==> config.mk <==
export PLATFORM = asap7
export DESIGN_NAME = shift_deser_rx
export DESIGN_NICKNAME = d
export VERILOG_FILES = /design/src/rtl/shift_deser_rx.sv
export SDC_FILE = /design/constraint.sdc
export NUM_CORES = 1
export LEC_CHECK = 0
export ABC_AREA = 1
export BUFFER_PORTS_ARGS = -buffer_cell BUFx4_ASAP7_75t_R
export CORE_MARGIN = 1
export CORE_UTILIZATION = 55
export CORNER = BC
export CTS_CLUSTER_DIAMETER = 5
export CTS_CLUSTER_SIZE = 14
export DETAILED_ROUTE_END_ITERATION = 8
export PLACE_DENSITY = 0.83
export RECOVER_POWER = 50
export SYNTH_ARGS = -nofsm -noshare
export SYNTH_HDL_FRONTEND = slang
export SYNTH_SLANG_ARGS = --single-unit
==> constraint.sdc <==
# times in ps, capacitances in fF
create_clock -name clk -period 395 [get_ports clk]
set_clock_uncertainty 20 [all_clocks]
set_input_delay 19.75 -clock clk [delete_from_list [all_inputs] [get_ports clk]]
set_output_delay 19.75 -clock clk [all_outputs]
set_load 3 [all_outputs]
==> src/rtl/shift_deser_rx.sv <==
// Serial-to-parallel receiver: rebuilds N-bit words from a strobed MSB- or LSB-first bit stream
// and holds each finished word in a one-entry valid/ready buffer with sticky error flags.
module shift_deser_rx #(
  parameter int unsigned N = 4
) (
  input  logic         clk,
  input  logic         rst,
  input  logic         dir,
  input  logic         s_in,
  input  logic         s_valid,
  input  logic         s_start,
  output logic [N-1:0] m_data,
  output logic         m_valid,
  input  logic         m_ready,
  output logic         busy,
  output logic         overrun,
  output logic         frame_err,
  input  logic         clr_err
);

  localparam int unsigned CntW = $clog2(N + 1);

  typedef enum logic [0:0] {StIdle, StShift} state_e;

  state_e          state_q, state_d;
  logic [N-1:0]    sr_q, sr_d, sr_base, word;
  logic [CntW-1:0] cnt_q, cnt_d;
  logic            dir_q, dir_d;
  logic            restart, accept, complete, eff_dir;

  always_comb begin
    restart  = s_valid & s_start;
    accept   = s_valid & (s_start | (state_q == StShift));
    // A start bit always re-latches direction and begins from a cleared register.
    eff_dir  = restart ? dir : dir_q;
    sr_base  = restart ? '0 : sr_q;
    word     = eff_dir ? {s_in, sr_base[N-1:1]} : {sr_base[N-2:0], s_in};
    complete = accept & ~restart & (cnt_q == CntW'(N - 1));

    state_d = state_q;
    sr_d    = sr_q;
    cnt_d   = cnt_q;
    dir_d   = dir_q;
    if (accept) begin
      sr_d  = word;
      dir_d = eff_dir;
      if (complete) begin
        state_d = StIdle;
        cnt_d   = '0;
      end else begin
        state_d = StShift;
        cnt_d   = restart ? CntW'(1) : cnt_q + CntW'(1);
      end
    end
  end

  assign busy = (state_q == StShift);

  always_ff @(posedge clk or posedge rst) begin
    if (rst) begin
      state_q <= StIdle;
      sr_q    <= '0;
      cnt_q   <= '0;
      dir_q   <= 1'b0;
    end else begin
      state_q <= state_d;
      sr_q    <= sr_d;
      cnt_q   <= cnt_d;
      dir_q   <= dir_d;
    end
  end

  always_ff @(posedge clk or posedge rst) begin
    if (rst) begin
      m_data    <= '0;
      m_valid   <= 1'b0;
      overrun   <= 1'b0;
      frame_err <= 1'b0;
    end else begin
      if (complete && (!m_valid || m_ready)) begin
        m_data  <= word;
        m_valid <= 1'b1;
      end else if (m_valid && m_ready) begin
        m_valid <= 1'b0;
      end
      // Set events take priority over clr_err.
      overrun   <= (overrun & ~clr_err) | (complete & m_valid & ~m_ready);
      frame_err <= (frame_err & ~clr_err) | (restart & (state_q == StShift));
    end
  end

endmodule

== Word-level counts from Yosys, hierarchy flattened ==
Cells that the tools add are included.
W data, S select, Z words.
Storage, ports and cells
  register bits after elaboration: 16
  output and inout port bits: 8
  logic and storage cells: 38
Operators by class
  add/subtract/negate cells: 1
  equal/unequal tests: 1
  mux-type cells: 8
  bitwise gates (word level): 15
  reduce and logical (&&, ||, !) cells: 5
Operators by type and width (count)
  $and A1 B1 Y1: 9
  $mux W4: 2
  $mux W3: 2
  $mux W1: 4
  $add A3 B1 Y3 const B: 1
  $eq A3 B2 Y1 const B: 1
  $not A1 Y1: 3
  $or A1 B1 Y1: 3
  $logic_and A1 B1 Y1: 2
  $reduce_bool A2 Y1: 1
  $logic_not A1 Y1: 1
  $logic_or A1 B1 Y1: 1

== Depth between registers and ports, before layout ==
  depth after elaboration: 7
  gate-level depth with buffers: 7

== Worst setup path after synthesis ==
No wires, ideal clock.
  path kind: register to register
  start: register state_q, in the netlist busy
  end: register cnt_q[2]
  library setup time: 15.1 ps
  arrival time: 125.1 ps
  data required time: 359.9 ps
  slack: 234.7 ps
  stages on the path, launching flop included: 7
  path buffers: 1
  period minus slack after synthesis: 160.3 ps
  cell sequence: DFFASRHQNx1 > BUFx16f > NOR2x2 > NOR2x2 > INVx4 > NAND2x2 > OAI21x1
Between the ends
  word-level cells in the longest chain between the ends: 5
RTL lines
  start, declared: line 25  | state_e state_q, state_d;
  start signal, assigned: line 61  | state_q <= StIdle;
  start signal, assigned: line 66  | state_q <= state_d;
  $or A1 B1 Y1 *: line 33  | accept = s_valid & (s_start | (state_q == StShift));
  $and A1 B1 Y1 *: line 33
  $and A1 B1 Y1 (2 in series): line 38  | complete = accept & ~restart & (cnt_q == CntW'(N - 1));
  $mux W3: line 47  | if (complete) begin
  end signal, assigned: line 68  | cnt_q <= cnt_d;
  end, declared: line 27  | logic [CntW-1:0] cnt_q, cnt_d;
Mark *: on every way between the ends. The rest lies on a longest branch, timed or not.
A chain may end at the register's enable or synchronous reset.

== Final worst setup path ==
  start: register state_q, in the netlist busy
  end: output busy
RTL lines
  end, declared: line 15  | output logic busy,
No word-level cell between the ends.

==> metrics.md <==
| Metric | Value |
|---|---|
| Initial Util | `57.1%` |
| CTS max path bufs | `2` |
| Antenna cells | `0` |
| Total die area | `49.1 um^2` |
| Synth warn | `1` |
| FP Rows | `18` |
| First-pass GRT wire length | `389 um` |
| Detailed Place HPWL | `about 180 um` |
| Slew Limit Headroom | `69.8%` |
| Port Buffers | `15` |
| H-tree level count | `1` |
| Clk slew on worst S/H paths | `19 ps` |
| Drt pass-1 iters | `2` |
| Cts bufs inserted | `3` |
| Chip height | `~7 um` |
| Outcome | `completed` |
| Core area | `24.1 um^2` |
| Achievable frequency | `5.68 GHz` |
| Vias in the first global route | `860` |
| Synthesized area per cell | `0.150 um^2` |
| Worst Reg2Reg Path Length in Cells | `4` |
| Final min period | `176 ps` |
| Register area share after synthesis | `44.0%` |
| CTS tree | `built` |
| Total Wirelength | `between 200 and 250 um` |
| VDD IR max | `4.80 mV` |
| Global Route Usage Sum | `roughly 6.2%` |
| Post-DRT Antenna Nets | `0` |
| Data required, critical path | `355 ps` |
| Synth cell types | `23` |
| RSZ-0062 raised after global routing | `false` |
| Synth async-reset ratio | `100%` |
| Power Dens Cells | `12700 nW/um^2` |
| Placed Cells | `roughly 160` |
| Tightest Pin Transition | `96.6 ps` |
| TNS Setup | `0 ps` |
| Worst Setup End Kind | `output port` |
| Yosys reg bits | `16` |
| Post-CTS setup buffer count | `0` |
| Avg WL per Cell | `1.30 um` |
| Max Slew Vio Count | `0` |
| Prevailing post-synth register cell | `DFFASRHQNx1` |
| Max Cap Viol | `0` |
| CTS Root Cell | `BUFx2` |
| # IOs | `16` |
| Mapped Area | `13.8 um^2` |
| Via count | `888` |
| Final GP Congestion | `0.473` |
| Final #Nets | `140` |
| Crit path DAT | `136 ps` |
| Post-synthesis instance total | `92` |
| Setup Crit Path Kind | `flop to output port` |
| DR iter-0 viols | `7` |
| Non-filler cells, final | `166` |
| Leakage | `7.56 nW` |
| Final Cycle Share | `between 40% and 50%` |
| Residual DRC | `0` |
| Congestion Overflow GR | `0` |
| Area Growth Syn to Fin | `25.0%` |
| CTS sink count | `16` |
| Crit path launch type | `flop` |
| Fin. Hold Viols | `0` |
| Crit-path max FO | `5` |
| R2R Setup Slk | `220 ps` |
| Hold depth | `4` |
| Final number of setup-violating endpoints | `0` |
| Share of layout cells above drive strength 1 | `28.5%` |
| Pin count of the biggest net entering global routing | `17` |
| Vias/cell | `5.35` |
| Clock Latency Late Sink | `roughly 32 ps` |
| Hold Path Class | `primary input to flop` |
| Die W | `between 7 and 8 um` |
## through the flow
stage	power [mW]	utilization, %	hold slack, ps	setup WS, ps	area (um^2)
finish	0.219	71.3	1.44	219	17.2
global route	0.228	71.3	0.525	213	17.2
CTS	0.221	71.4	0.966	218	17.2
detailed placement	0.191	68.1	12.8	222	16.4
global placement	0.189	68.1	12.8	228	16.4
floorplan	0.173	-	-5.36	235	14.4
## layer usage
metal  wire length (um)  part of all wire, %  vias up  GRT usage, %
M5                    3                  1.4        0          1.98
M1                    -                    -      348             -
M6                    0                    0        0             0
M4                   18                  8.4        8          1.85
M3                  112                   52       48          12.5
M2                   80                   37      484          14.2
M7                    0                    0        -             0
## power breakdown
group          switching (mW)  internal, mW
registers              0.0128        0.0760
logic                  0.0618        0.0407
clock network          0.0178        0.0104
total                  0.0924         0.127
## cell families after synthesis
logic type	after synthesis	synth area share [%]
buffers and inverters	24	11.6
other	1	0.317
and+or+nand+nor	25	20.5
DFF	16	44.0
AOI/OAI and AO/OA	26	23.5
## flip-flops by register name (all words and copies together) (netlist names)
signal,count
m_valid,1
frame_err,1
cnt_q,3
dir_q,1
sr_q,4
overrun,1
m_data,4
busy,1
## synthesized netlist by cell type (2+ instances only)
cell	instances	area share, %
INVx1	18	5.7
NOR2x1	6	3.8
NAND2x2	3	3.2
OAI21x1	13	11
NAND3x1	2	2.3
AO21x1	2	1.3
INVx4	2	1.3
NAND2x1	6	3.8
NOR3x1	2	2.3
AOI22x1	2	2.1
AND2x2	3	1.9
DFFASRHQNx1	16	44
AOI21x1	5	4.2
OAI22x1	2	2.1
NOR2x2	2	2.1
## path summary, 6_finish.rpt
path,startpoint,to
setup / recovery,busy,busy
hold / removal,s_valid,cnt_q[2]
setup reg to reg,busy,m_data[1]
hold reg to reg,overrun,overrun
max in group asynchronous,rst,sr_q[2]
min in group asynchronous,rst,overrun
## what timing repair did
action	in CTS	in global routing
endpoints found under the hold margin	25	0
resized for setup	0	0
hold buffers	8	0
## layout by cell type (no fill, tap or decap)
master / Yosys / routed
TIEHIx1: 1 / 16
NOR2x2: 2 / 2
NAND2x1: 6 / 6
NOR3x1: 2 / 2
AO21x1: 2 / 2
DFFASRHQNx1: 16 / 16
AOI211x1: 1 / 1
AOI22x1: 2 / 2
OAI22x1: 2 / 2
AND2x2: 3 / 3
NAND2x2: 3 / 3
BUFx4: 0 / 15
AND2x4: 1 / 1
AOI221x1: 1 / 1
BUFx2: 0 / 11
OAI21x1: 13 / 13
INVx4: 2 / 2
INVx1: 18 / 19
AOI21x1: 5 / 5
NAND3x1: 2 / 2
NOR2x1: 6 / 6
## critical path: stages, from the launching register on
cell	delay [ps]
DFFASRHQNx1	65
INVx1	17
BUFx4	23
## cell type report
class	instances	area, um^2
fillers	121	6.93
flip-flops and latches	16	6.07
multi-input cells	51	6.07
repair buffers	23	2.11
well taps	36	1.05
inverters	21	1.01
tie cells	16	0.700
clock buffers	3	0.219
(Power assumes the default switching activity.)
